$ cat config.mk
export PLATFORM = ihp-sg13g2
export DESIGN_NAME = tone_wave_gen
export DESIGN_NICKNAME = d
export VERILOG_FILES = /design/src/rtl/tone_wave_gen.sv
export SDC_FILE = /design/constraint.sdc
export NUM_CORES = 1
export LEC_CHECK = 0
export BUFFER_PORTS_ARGS = -buffer_cell sg13g2_buf_2
export CAP_MARGIN = 20
export CORE_MARGIN = 22
export CORE_UTILIZATION = 55
export DETAILED_ROUTE_END_ITERATION = 16
export PLACE_DENSITY = 0.77
export SYNTH_ARGS = -nofsm -noshare
export SYNTH_HDL_FRONTEND = slang
export SYNTH_SLANG_ARGS = --single-unit
$ cat constraint.sdc
create_clock -name CLOCK_50 -period 5.8 [get_ports CLOCK_50]
set_clock_uncertainty 0.1 [all_clocks]
set_input_delay 1.16 -clock CLOCK_50 [delete_from_list [all_inputs] [get_ports CLOCK_50]]
set_output_delay 1.16 -clock CLOCK_50 [all_outputs]
set_load 0.05 [all_outputs]
$ cat src/rtl/tone_wave_gen.sv
`default_nettype none
// =============================================================================
// Module   : tone_wave_gen
// Brief    : 50%-duty square-wave tone generator with a request/valid signed
//            audio sample port for the codec interface.
// Revision : 1.0 - initial release
// =============================================================================
module tone_wave_gen #(
    parameter int                          SAMPLE_W  = 24,
    parameter logic signed [SAMPLE_W-1:0]  AMPLITUDE = 24'sh200000,
    parameter int unsigned                 MIN_DIV   = 2
) (
    input  logic                       CLOCK_50,
    input  logic                       reset,
    input  logic [31:0]                Clk_div_num,
    input  logic                       enable,
    output logic                       tone_out,
    output logic                       toggle_pulse,
    input  logic                       sample_req,
    output logic                       sample_valid,
    output logic signed [SAMPLE_W-1:0] sample_data,
    output logic [31:0]                div_active
);

    localparam logic [31:0] c_min_div = 32'(MIN_DIV);

    logic [31:0]                r_cnt;
    logic                       r_phase;
    logic [31:0]                r_div_active;
    logic                       r_toggle;
    logic                       r_sample_valid;
    logic signed [SAMPLE_W-1:0] r_sample_data;

    logic [31:0]                w_eff_div;
    logic                       w_terminal;
    logic signed [SAMPLE_W-1:0] w_sample;

    assign w_eff_div  = (Clk_div_num < c_min_div) ? c_min_div : Clk_div_num;
    // div_active never drops below MIN_DIV, so the subtraction cannot wrap
    assign w_terminal = (r_cnt == (r_div_active - 32'd1));
    assign w_sample   = !enable ? '0 : (r_phase ? AMPLITUDE : -AMPLITUDE);

    always_ff @(posedge CLOCK_50) begin
        if (reset) begin
            r_cnt        <= '0;
            r_phase      <= 1'b0;
            r_div_active <= c_min_div;
            r_toggle     <= 1'b0;
        end else if (!enable) begin
            r_cnt        <= '0;
            r_phase      <= 1'b0;
            r_div_active <= w_eff_div;
            r_toggle     <= 1'b0;
        end else if (w_terminal) begin
            // New divider is only adopted here, so a half-period is never cut short
            r_cnt        <= '0;
            r_phase      <= ~r_phase;
            r_div_active <= w_eff_div;
            r_toggle     <= 1'b1;
        end else begin
            r_cnt        <= r_cnt + 32'd1;
            r_toggle     <= 1'b0;
        end
    end

    always_ff @(posedge CLOCK_50) begin
        if (reset) begin
            r_sample_valid <= 1'b0;
            r_sample_data  <= '0;
        end else if (sample_req) begin
            r_sample_valid <= 1'b1;
            r_sample_data  <= w_sample;
        end else begin
            r_sample_valid <= 1'b0;
        end
    end

    assign tone_out     = r_phase;
    assign toggle_pulse = r_toggle;
    assign div_active   = r_div_active;
    assign sample_valid = r_sample_valid;
    assign sample_data  = r_sample_data;

endmodule
`default_nettype wire
==> metrics.md, run 1 <==
| Metric | Value |
|---|---|
| # Taps | 0 |
| Clock latency on the worst-skew pair | 0.34 ns |
| DRT antenna net count | 0 |
| Post-CTS sizing | 0 |
| Class of the worst hold path | reg2reg |
| Total Neg Setup Slack | 0 ns |
| Critical path arrival | 3.17 ns |
| Worst path cell trace | nor4_2 > and4_1 > buf_1 > buf_1 > a21oi_2 > nor4_2 > nand4_1 > or4_1 > buf_1 > buf_1 > buf_1 > buf_1 > buf_1 > and4_1 > or4_1 |
| Tightest Pin Transition | 0.404 ns |
| Cells after synthesis | 654 |
| Worst EP required | 5.91 ns |
| Unique masters post-synth | 35 |
| CP max stage cell | nor4_2 |
| Final worst setup slack | 2.74 ns |
| Vias per inst | 6.29 |
| Multi-input logic area | 5110 um2 |
| Die Width | 177 um |
| Outcome | complete, but fails checks |
| FF/Latch Area | 3380 um2 |
| LEAKAGE | 420 nW |
| Fin. max-slew vios | 0 |
| 1st-iter DRT viols | 394 |
| Pre-CTS worst setup slack | 2.79 ns |
| NumNets Final | 842 |
| Internal power | 0.934 mW |
| Psw | 0.279 mW |
| Ant. Diodes | 0 |
| Max Freq | 0.326 GHz |
| # Max-Cap Violations | 0 |
| Total Power | 1.21 mW |
| Max incr delay on CP | 0.34 ns |
| Commonest non-fill, non-tap cells in the layout | buf_2 (73), dfrbpq_1 (69), tiehi (69) |
| Critical path capture point type | flip-flop |
| Die Y | 177 um |
| Buf/Inv on CP | 7 |
| Postcts setup bufs | 0 |
| Row cnt | 34 |
| Clock power share | 29.3% |
| Total core area | 17000 um2 |
| CTS tree | done |
| Sw frac | 23.0% |
| First-pass GRT wire length | 33400 um |
| Ys Warns | 1 |
| DP HPWL | 17000 um |
| Slew headroom | 83.9% |
| Post-synth top flop | dfrbpq_1 |
| Largest net degree at the start of global routing | 17 |
| Most frequent CP cell | buf_1 |
| Critical Path Source Type | flip-flop |
| Buffers on Ports | 73 |
| Cts bufs inserted | 17 |
| Crit path kind | reg2reg |
| Max-fanout violation count | 1 |
| Clock Path Buffers | 2 |
| Final period util | 52.8% |
| Number of global-route vias before repair | 5028 |
| GRT Total Usage | 9.34% |
| RSZ-0062 raised after global routing | false |
| Routability cong. | 0.591 |
| Mapped cell area | 9670 um2 |
| Gr ovfl total | 0 |
| CP Max Fanout | 8 |
| Share of layout cells above drive strength 1 | 12.5% |
| Initial Util | 56.8% |
| Root Buffer Master | buf_4 |
| DIE AREA | 31200 um2 |
| Final Hold Viols | 0 |
| CTS H-tree depth | 4 |
| Area growth, synth to finish | 13.3% |
| Via count | 5125 |
| Worst-path clk slew | 0.03 ns |
| Mapped Avg Cell Area | 14.8 um2 |
| Failing checks | fanout limit |
| DR WL/cell | 25.8 um |
| #FFs+latches synth | 69 |
| Fillcell total | 918 |
| Power per Cell Area | 111 nW/um2 |
| Antenna violations before repair | 0 |
| DRC | 0 |
| Routed WL | 21100 um |
| Setup violators final | 0 |
| Commonest non-fill, non-tap cell in the layout | buf_2 |
| First-pass iteration count of the detailed router | 5 |
| TritonCTS Sinks | 69 |
| Logic pwr share | 14.4% |
| Sequential area share after synthesis | 34.9% |
| Post-CTS Hold Buffers | 0 |
| CP delay by family, top | simple AND/OR/NAND/NOR gates |
| Sequential share of power | 56.3% |
| VDD IR max | 991 uV |
| Period minus WS final | 3.06 ns |
| # IOs | 95 |
-- metrics by stage --
step / hold WS [ns] / instance area [um2] / utilization [%] / std cells
after floorplan: 0.204 / 10300 / - / 742
after global placement: 0.196 / 10500 / 61.7 / 787
after detailed placement: 0.197 / 10500 / 61.7 / 787
after CTS: 0.207 / 11000 / 64.4 / 815
after global routing: 0.237 / 11000 / 64.4 / 815
final: 0.206 / 11000 / 64.4 / 815
-- cells by family after synthesis --
| logic type | Yosys count | synth area share [%] |
|---|---|---|
| other | 2 | 0.150 |
| XOR/XNOR | 60 | 9.00 |
| buffers and inverters | 137 | 12.1 |
| AO/OA/AOI/OAI | 31 | 3.41 |
| flip-flops | 69 | 34.9 |
| AND/OR/NAND/NOR | 348 | 39.1 |
| multiplexers | 7 | 1.31 |
-- worst reg2reg max path, stage delays in order (launching register included) --
cell	delay [ns]
dfrbpq_1	0.24
nor4_2	0.34
and4_1	0.24
buf_1	0.17
buf_1	0.21
a21oi_2	0.10
nor4_2	0.13
nand4_1	0.14
or4_1	0.25
buf_1	0.14
buf_1	0.13
buf_1	0.14
buf_1	0.15
buf_1	0.14
and4_1	0.12
or4_1	0.20
-- synthesized netlist by cell type, drive strengths merged, types with 21 or more instances --
| cell type | count | area share, % |
|---|---|---|
| and4 | 52 | 7.8 |
| nor2 | 49 | 3.8 |
| inv | 47 | 2.6 |
| or4 | 34 | 5.1 |
| xor2 | 23 | 3.5 |
| nand3 | 21 | 2.0 |
| xnor2 | 37 | 5.6 |
| dfrbpq | 69 | 35 |
| nor4 | 51 | 6.5 |
| buf | 90 | 9.4 |
| nor3 | 50 | 4.7 |
| nand4 | 23 | 2.6 |
-- area by class of cell --
class	instances	area share [%]
sequential	69	30.8
clock inverter	11	0.546
multi-input combinational	446	46.6
timing repair buffer	135	10.1
inverter	47	2.33
tie	90	5.96
clock buffer	17	3.57
-- per-layer routing --
metal / part of all wire [%] / wire length (um) / track usage, %
Metal2: 51 / 10700 / 23.6
Metal3: 45 / 9510 / 14.8
Metal4: 4.1 / 868 / 0.0438
Metal5: 0 / 0 / 0
-- path summary, 6_finish.rpt --
check,to,startpoint,slack [ns],cells after the start
max,div_active[9],div_active[0],2.74,15
min,sample_data[21],sample_data[21],0.21,2
max reg2reg,div_active[9],div_active[0],2.74,15
min reg2reg,sample_data[21],sample_data[21],0.21,2
-- state kept, by name, summed over array words and instances (netlist names) --
| register | cells |
|---|---|
| div_active | 32 |
| r_cnt | 32 |
| sample_data | 2 |
| sample_valid | 1 |
| toggle_pulse | 1 |
| tone_out | 1 |
-- power groups by stage --
stage               registers [mW]  logic, mW  clock network [mW]
finish                       0.683      0.175               0.355
global route                 0.685      0.189               0.382
CTS                          0.683      0.172               0.361
detailed placement           0.689      0.171                   0
global placement             0.688      0.167                   0
floorplan                    0.706      0.112                   0
Note: power is estimated with default switching activity, not from simulation.
==> run 2, diff against run 1 <==
--- a/config.mk
+++ b/config.mk
@@ -5,12 +5,13 @@
 export SDC_FILE = /design/constraint.sdc
 export NUM_CORES = 1
 export LEC_CHECK = 0
+export ABC_AREA = 1
 export BUFFER_PORTS_ARGS = -buffer_cell sg13g2_buf_2
 export CAP_MARGIN = 20
 export CORE_MARGIN = 22
-export CORE_UTILIZATION = 55
+export CORE_UTILIZATION = 52
 export DETAILED_ROUTE_END_ITERATION = 16
-export PLACE_DENSITY = 0.77
+export PLACE_DENSITY = 0.78
 export SYNTH_ARGS = -nofsm -noshare
 export SYNTH_HDL_FRONTEND = slang
 export SYNTH_SLANG_ARGS = --single-unit
==> constraint.sdc (replaced) <==
create_clock -name CLOCK_50 -period 2.5 [get_ports CLOCK_50]
set_clock_uncertainty 0.1 [all_clocks]
set_input_delay 0.5 -clock CLOCK_50 [delete_from_list [all_inputs] [get_ports CLOCK_50]]
set_output_delay 0.5 -clock CLOCK_50 [all_outputs]
set_load 0.05 [all_outputs]
==> run 2 against run 1 <==
Net effect:
- the flow finishes with violations (fanout limit, setup timing)
- sequential share of layout area fell by 1.8 points
- register-to-register slack got worse by 3.3 ns
- wire length fell by 7.2%
- final area rose by 6.3%
- largest cell class unchanged
==> metrics.md, run 2 <==
| Metric | Value |
|---|---|
| Crit path kind | reg2reg (unchanged) |
| Power per Cell Area | 242 nW/um2 (was 111 nW/um2) |
| RSZ-0062 raised after global routing | true (was false) |
| Antenna violations before repair | 0 (unchanged) |
| CP max stage cell | dfrbpq_2 (was nor4_2) |
| Final worst setup slack | -0.515 ns (was 2.74 ns) |
| Reg2reg setup slack | -0.51 ns (was 2.74 ns) |
| Post-synth top area cell | dfrbpq_1 (unchanged) |
| Final period util | 121% (was 52.8%) |
| Unique masters post-synth | 25 (was 35) |
| DP HPWL | 15900 um (was 17000 um) |
| Hold Path Cell Cnt | 2 (unchanged) |
| Total core area | 16000 um2 (was 17000 um2) |
| Clock Path Buffers | 2 (unchanged) |
| Commonest non-fill, non-tap cells in the layout | nand2_1 (154), buf_1 (120), inv_1 (90) (was buf_2 (73), dfrbpq_1 (69), tiehi (69)) |
| Post-synth top cells | nand2_1 (163), nand3_1 (83), inv_1 (80) (was dfrbpq_1 (69), buf_1 (62), and4_1 (51)) |
| Critical path arrival | 3.12 ns (was 3.17 ns) |
| Final Hold Viols | 0 (unchanged) |
| Pre-CTS worst setup slack | -0.534 ns (was 2.79 ns) |
| Die Y | 172 um (was 177 um) |
| Outcome | complete, but fails checks (unchanged) |
| Most frequent CP cell | nand4_1 (was buf_1) |
| NumNets Final | 988 (was 842) |
| Worst path cell trace | nor2_2 > nand4_1 > nor3_2 > nand4_1 > nor3_2 > nand4_1 > nor3_2 > nand4_1 > buf_2 > nor3_2 > nand4_1 > nor3_2 > buf_1 > nand4_1 > nand2_1 > nand3_1 > a21oi_2 > nand2_2 > buf_2 > buf_8 > nand3_1 > nand2_1 > nor2b_2 (was nor4_2 > and4_1 > buf_1 > buf_1 > a21oi_2 > nor4_2 > nand4_1 > or4_1 > buf_1 > buf_1 > buf_1 > buf_1 > buf_1 > and4_1 > or4_1) |
| Worst hold start | sample_data[21] (unchanged) |
| Failing checks | fanout limit, setup timing (was fanout limit) |
| Fillcell total | 750 (was 918) |
| Most frequent cell after synthesis | nand2_1 (was dfrbpq_1) |
| Via count | 4888 (was 5125) |
| R2r worst-path depth | 23 (was 15) |
| Mapped Avg Cell Area | 12.8 um2 (was 14.8 um2) |
| Setup violators final | 66 (was 0) |
| Critical Path Source Type | flip-flop (unchanged) |
| Sequential area share after synthesis | 39.5% (was 34.9%) |
| Largest net degree at the start of global routing | 17 (unchanged) |
| Yosys top cell area share | 39.5% (was 34.9%) |
| Initial Util | 53.5% (was 56.8%) |
| Max incr delay on CP | 0.19 ns (was 0.34 ns) |
| Fin. max-slew vios | 0 (unchanged) |
| Worst Hold Endpoint | sample_data[21] (unchanged) |
| Fin util | 72.9% (was 64.4%) |
| Area contributors post-synth | dfrbpq_1 (40%), nand2_1 (14%), nand3_1 (8.8%) (was dfrbpq_1 (35%), and4_1 (7.7%), xnor2_1 (5.6%)) |
| Area post-placement | 10700 um2 (was 10500 um2) |
| First-pass iteration count of the detailed router | 4 (was 5) |
| Period minus WS final | 3.01 ns (was 3.06 ns) |
| Area growth, synth to finish | 36.2% (was 13.3%) |
| Slew headroom | 89.3% (was 83.9%) |
| Routed WL | 19500 um (was 21100 um) |
| DRC | 0 (unchanged) |
| Ant. Diodes | 0 (unchanged) |
| Clock latency on the worst-skew pair | 0.33 ns (was 0.34 ns) |
| Reg2Reg Launch Point | div_active[0] (unchanged) |
| DR WL/cell | 20.2 um (was 25.8 um) |
| Max-fanout violation count | 1 (unchanged) |
| Share of layout cells above drive strength 1 | 25.5% (was 12.5%) |
| FF/Latch Area | 3390 um2 (was 3380 um2) |
| Worst EP required | 2.60 ns (was 5.91 ns) |
| Tightest Pin Transition | 0.269 ns (was 0.404 ns) |
| Class of the worst hold path | reg2reg (unchanged) |
| Row cnt | 33 (was 34) |
| TritonCTS Sinks | 69 (unchanged) |
| Worst flop-to-flop path endpoint | div_active[22] (was div_active[9]) |
| Max Freq | 0.332 GHz (was 0.326 GHz) |
| Gr ovfl total | 0 (unchanged) |
| Mapped cell area | 8550 um2 (was 9670 um2) |
| #FFs+latches synth | 69 (unchanged) |
| VDD IR max | 5590 uV (was 991 uV) |
| Multi-input logic area | 4620 um2 (was 5110 um2) |
| # Taps | 0 (unchanged) |
| Vias per inst | 5.07 (was 6.29) |
| Number of global-route vias before repair | 4743 (was 5028) |
| DRT antenna net count | 0 (unchanged) |
| Commonest non-fill, non-tap cell in the layout | nand2_1 (was buf_2) |
| LEAKAGE | 344 nW (was 420 nW) |
| Post-synth top flop | dfrbpq_1 (unchanged) |
| 1st-iter DRT viols | 306 (was 394) |
| CP Max Fanout | 7 (was 8) |
| GRT Total Usage | 8.80% (was 9.34%) |
| Routability cong. | 0.539 (was 0.591) |
| Buffers on Ports | 73 (unchanged) |
| Final Instance Area | 11700 um2 (was 11000 um2) |
| # Max-Cap Violations | 0 (unchanged) |
| # IOs | 95 (unchanged) |
| Cells after synthesis | 669 (was 654) |
| CTS tree | done (unchanged) |
| Ys Warns | 1 (unchanged) |
| DIE AREA | 29700 um2 (was 31200 um2) |
| Worst-path clk slew | 0.03 ns (about the same) |
| Die Width | 172 um (was 177 um) |
| Root Buffer Master | buf_4 (unchanged) |
| First-pass GRT wire length | 29400 um (was 33400 um) |
| CTS H-tree depth | 4 (unchanged) |
| Critical path capture point type | flip-flop (unchanged) |
| Cts bufs inserted | 17 (unchanged) |
| Post-CTS Hold Buffers | 0 (unchanged) |
-- run 2: cell count changes after synthesis, sizes merged, moves of 22 or more --
cell / before / now
nand2: 17 / 179
inv: 47 / 80
buf: 90 / 43
xor2: 23 / 1
nor2b: 18 / 41
nand3: 21 / 83
and4: 52 / 0
nand2b: 7 / 33
xnor2: 37 / 14
or4: 34 / 0
nor4: 51 / 7
-- run 2: area by class of cell --
type / instances / share of cell area (%)
multi-input cells: 475 / 39.7
clock inverters: 11 / 0.514
repair buffers: 219 / 17.8
tie cells: 90 / 5.60
flip-flops and latches: 69 / 29.1
clock buffers: 21 / 3.61
inverters: 80 / 3.75
-- run 2: what timing repair did --
action,4_1_cts,5_1_grt
setup buffers,11,11
gates resized for setup,25,25
endpoints found under the setup margin,66,66
endpoints found under the hold margin,0,0
pin swaps,5,11
-- run 2: cell families after synthesis --
family,Yosys count,share of synthesized area (%)
AO/OA/AOI/OAI,4,0.488
XOR/XNOR,15,2.55
buffers and inverters,123,10.2
flip-flops,69,39.5
other,2,0.170
AND/OR/NAND/NOR,456,47.1
-- run 2: critical path, delay by kind of cell (launching register included) --
family	cells	cell delay (ns)
and+or+nand+nor	18	2.09
buffers and inverters	4	0.41
DFF	1	0.19
AOI/OAI and AO/OA	1	0.11
-- run 2: per-layer routing --
| layer | wire, um | part of all wire, % | vias to the layer above | track usage (%) |
|---|---|---|---|---|
| Metal5 | 36 | 0.18 | - | 0 |
| Metal3 | 7390 | 38 | 171 | 11.8 |
| Metal2 | 10900 | 56 | 2081 | 24.6 |
| Metal4 | 1160 | 5.9 | 4 | 0.439 |
| Metal1 | - | - | 2632 | - |
-- run 2: report_power, final --
part	internal [mW]	total, mW	switching [mW]
combinational	0.156	0.413	0.257
clock	0.513	0.848	0.334
sequential	1.54	1.56	0.0202
total	2.20	2.82	0.611
-- run 2: how the worst max path moves through the flow --
stage | startpoint | endpoint | slack [ns] | cells past startpoint
floorplan | div_active[0] | div_active[2] | -0.45 | 24
CTS | div_active[0] | div_active[8] | -0.43 | 23
global placement | div_active[0] | div_active[16] | -0.35 | 26
global route | div_active[0] | div_active[8] | -0.75 | 31
finish | div_active[0] | div_active[22] | -0.51 | 23
detailed placement | div_active[0] | div_active[8] | -0.53 | 26
-- run 2: per-stage QoR --
step	TNS (ns)	cells	hold slack, ns	total power, mW
detailed placement	-29.41	913	0.203	1.95
global route	-45.78	965	0.181	2.91
CTS	-25.83	955	0.194	2.81
finish	-30.62	965	0.210	2.82
global placement	-20.36	913	0.186	1.94
floorplan	-26.03	757	0.165	1.84
==> run 3, diff against run 2 <==
--- a/config.mk
+++ b/config.mk
@@ -12,6 +12,7 @@
 export CORE_UTILIZATION = 52
 export DETAILED_ROUTE_END_ITERATION = 16
 export PLACE_DENSITY = 0.78
+export SKIP_CTS_REPAIR_TIMING = 1
 export SYNTH_ARGS = -nofsm -noshare
 export SYNTH_HDL_FRONTEND = slang
 export SYNTH_SLANG_ARGS = --single-unit
==> run 3 against run 2 <==
Net effect:
- register-to-register slack worse by 0.03 ns
- clock power hardly changed
- core utilization is 0.78 points higher
- sequential share of layout area is 0.31 points lower
- sequential power hardly changed
- non-clock buffer count stayed put
- combinational power is 1% higher
- sequential cell count stayed put
- largest power group unchanged
- worst setup slack worse by 0.033 ns
- total power is 0.17% higher
- critical path type unchanged
- the run still ends with fanout limit, setup timing unresolved
==> metrics.md, run 3 (synthesized netlist as in run 2, its figures left out) <==
| Metric | Value |
|---|---|
| Worst flop-to-flop path endpoint | r_cnt[27] (was div_active[22]) |
| VDD IR max | 4140 uV (was 5590 uV) |
| Routed WL | 19900 um (was 19500 um) |
| LEAKAGE | 339 nW (was 344 nW) |
| Number of global-route vias before repair | 4656 (was 4743) |
| Area post-placement | 10700 um2 (unchanged) |
| DRT antenna net count | 0 (unchanged) |
| Slew headroom | 89.0% (was 89.3%) |
| Worst EP required | 2.61 ns (was 2.60 ns) |
| 1st-iter DRT viols | 271 (was 306) |
| Setup violators final | 66 (unchanged) |
| Die Width | 172 um (unchanged) |
| Final Hold Viols | 0 (unchanged) |
| Commonest non-fill, non-tap cells in the layout | nand2_1 (146), buf_1 (119), inv_1 (89) (was nand2_1 (154), buf_1 (120), inv_1 (90)) |
| Total Power | 2.82 mW (about the same) |
| NumNets Final | 988 (unchanged) |
| Outcome | complete, but fails checks (unchanged) |
| Row cnt | 33 (unchanged) |
| CTS H-tree depth | 4 (unchanged) |
| Power per Cell Area | 239 nW/um2 (was 242 nW/um2) |
| # IOs | 95 (unchanged) |
| Metal4 wire len | 1240 um (was 1160 um) |
| DIE AREA | 29700 um2 (unchanged) |
| Final period util | 122% (was 121%) |
| Worst hold start | sample_data[21] (unchanged) |
| Period minus WS final | 3.05 ns (was 3.01 ns) |
| Reg2reg setup slack | -0.55 ns (was -0.51 ns) |
| Inst Count DP | 913 (unchanged) |
| Worst-path clk slew | 0.03 ns (about the same) |
| Max-fanout violation count | 1 (unchanged) |
| Die Y | 172 um (unchanged) |
| Pre-CTS worst setup slack | -0.534 ns (unchanged) |
| Via count | 4935 (was 4888) |
| Class of the worst hold path | reg2reg (unchanged) |
| Critical path arrival | 3.16 ns (was 3.12 ns) |
| Clock latency on the worst-skew pair | 0.33 ns (about the same) |
| Hold Path Cell Cnt | 2 (unchanged) |
| Antenna violations before repair | 0 (unchanged) |
| Gr ovfl total | 0 (unchanged) |
| Root Buffer Master | buf_4 (unchanged) |
| Commonest non-fill, non-tap cell in the layout | nand2_1 (unchanged) |
| Critical Path Source Type | flip-flop (unchanged) |
| WL Metal3 | 7500 um (was 7390 um) |
| Fillcell total | 747 (was 750) |
| Ant. Diodes | 0 (unchanged) |
| R2r worst-path depth | 23 (unchanged) |
| CTS tree | done (unchanged) |
| TritonCTS Sinks | 69 (unchanged) |
| Area growth, synth to finish | 37.7% (was 36.2%) |
| Buffers on Ports | 73 (unchanged) |
| Clock Path Buffers | 2 (unchanged) |
| Initial Util | 53.5% (unchanged) |
| DRC | 0 (unchanged) |
| Final std cells w/o fill | 965 (unchanged) |
| Largest net degree at the start of global routing | 17 (unchanged) |
| Share of layout cells above drive strength 1 | 26.0% (was 25.5%) |
| First-pass GRT wire length | 28800 um (was 29400 um) |
| CP Max Fanout | 7 (unchanged) |
| DP HPWL | 15900 um (unchanged) |
| Cts bufs inserted | 17 (unchanged) |
| Tightest Pin Transition | 0.276 ns (was 0.269 ns) |
| Crit path kind | reg2reg (unchanged) |
| # Max-Cap Violations | 0 (unchanged) |
| Final worst setup slack | -0.547 ns (was -0.515 ns) |
| Max Freq | 0.328 GHz (was 0.332 GHz) |
| WL Metal2 | 11100 um (was 10900 um) |
| Worst Hold Endpoint | sample_data[21] (unchanged) |
| Vias per inst | 5.11 (was 5.07) |
| First-pass iteration count of the detailed router | 4 (unchanged) |
| DR WL/cell | 20.6 um (was 20.2 um) |
| Fin. max-slew vios | 0 (unchanged) |
| Max layer used | Metal5 (unchanged) |
| RSZ-0062 raised after global routing | true (unchanged) |
| Failing checks | fanout limit, setup timing (unchanged) |
| Total core area | 16000 um2 (unchanged) |
| Routability cong. | 0.539 (unchanged) |
| GRT Total Usage | 8.60% (was 8.80%) |
| # Taps | 0 (unchanged) |
| Reg2Reg Launch Point | div_active[0] (unchanged) |
| Final Instance Area | 11800 um2 (was 11700 um2) |
| Critical path capture point type | flip-flop (unchanged) |
==> run 3: cell types whose count changed in the layout (fill, tap and decap cells not counted), moves of 4 or more <==
cell,before,now
buf_2,84,80
buf_8,27,34
nand2_1,154,146
nand2_2,25,33
nor2b_1,34,38
nor2b_2,7,3
==> run 3: cell type report <==
cell class	count	area (um2)	area share, %
clock inverter	11	59.9	0.508
multi-input combinational	475	4620	39.2
tie	90	653	5.54
sequential	69	3390	28.8
timing repair buffer	219	2200	18.6
clock buffer	21	421	3.57
inverter	80	439	3.73
==> run 3: routing by layer <==
metal   GRT usage (%)  up-vias
Metal5              0        -
Metal4          0.439        4
Metal3           11.6      204
Metal2           23.9     2097
Metal1              -     2630
==> run 3: report_power, final <==
| part | internal [mW] | switching (mW) |
|---|---|---|
| clock | 0.513 | 0.334 |
| sequential | 1.54 | 0.0202 |
| combinational | 0.158 | 0.259 |
| total | 2.21 | 0.613 |
==> run 3: how the worst max path moves through the flow <==
stage,cells after the start,endpoint,slack (ns),from
final,23,r_cnt[27],-0.55,div_active[0]
after global routing,23,r_cnt[30],-0.84,div_active[0]
after CTS,26,div_active[8],-0.54,div_active[0]
after detailed placement,26,div_active[8],-0.53,div_active[0]
after global placement,26,div_active[16],-0.35,div_active[0]
after floorplan,24,div_active[2],-0.45,div_active[0]
==> run 3: per-stage QoR <==
step / utilization, % / TNS [ns] / hold WS [ns]
after floorplan: - / -26.03 / 0.165
after global placement: 67.1 / -20.36 / 0.186
after detailed placement: 67.1 / -29.41 / 0.203
after CTS: 70.1 / -30.04 / 0.194
after global routing: 73.7 / -51.38 / 0.181
final: 73.7 / -33.68 / 0.207
==> run 3: worst max-delay path: stages (launching register included) <==
cell,delay (ns)
dfrbpq_2,0.19
nor2_2,0.06
nand4_1,0.18
nor3_2,0.11
nand4_1,0.18
nor3_2,0.12
nand4_1,0.16
nor3_2,0.12
nand4_1,0.10
buf_2,0.12
nor3_2,0.11
nand4_1,0.15
nor3_2,0.13
buf_1,0.12
nand4_1,0.12
nand2_1,0.07
nand3_1,0.14
buf_1,0.11
nand2_2,0.05
nand4_1,0.16
nand2_2,0.10
buf_8,0.11
buf_8,0.08
nor3_1,0.03
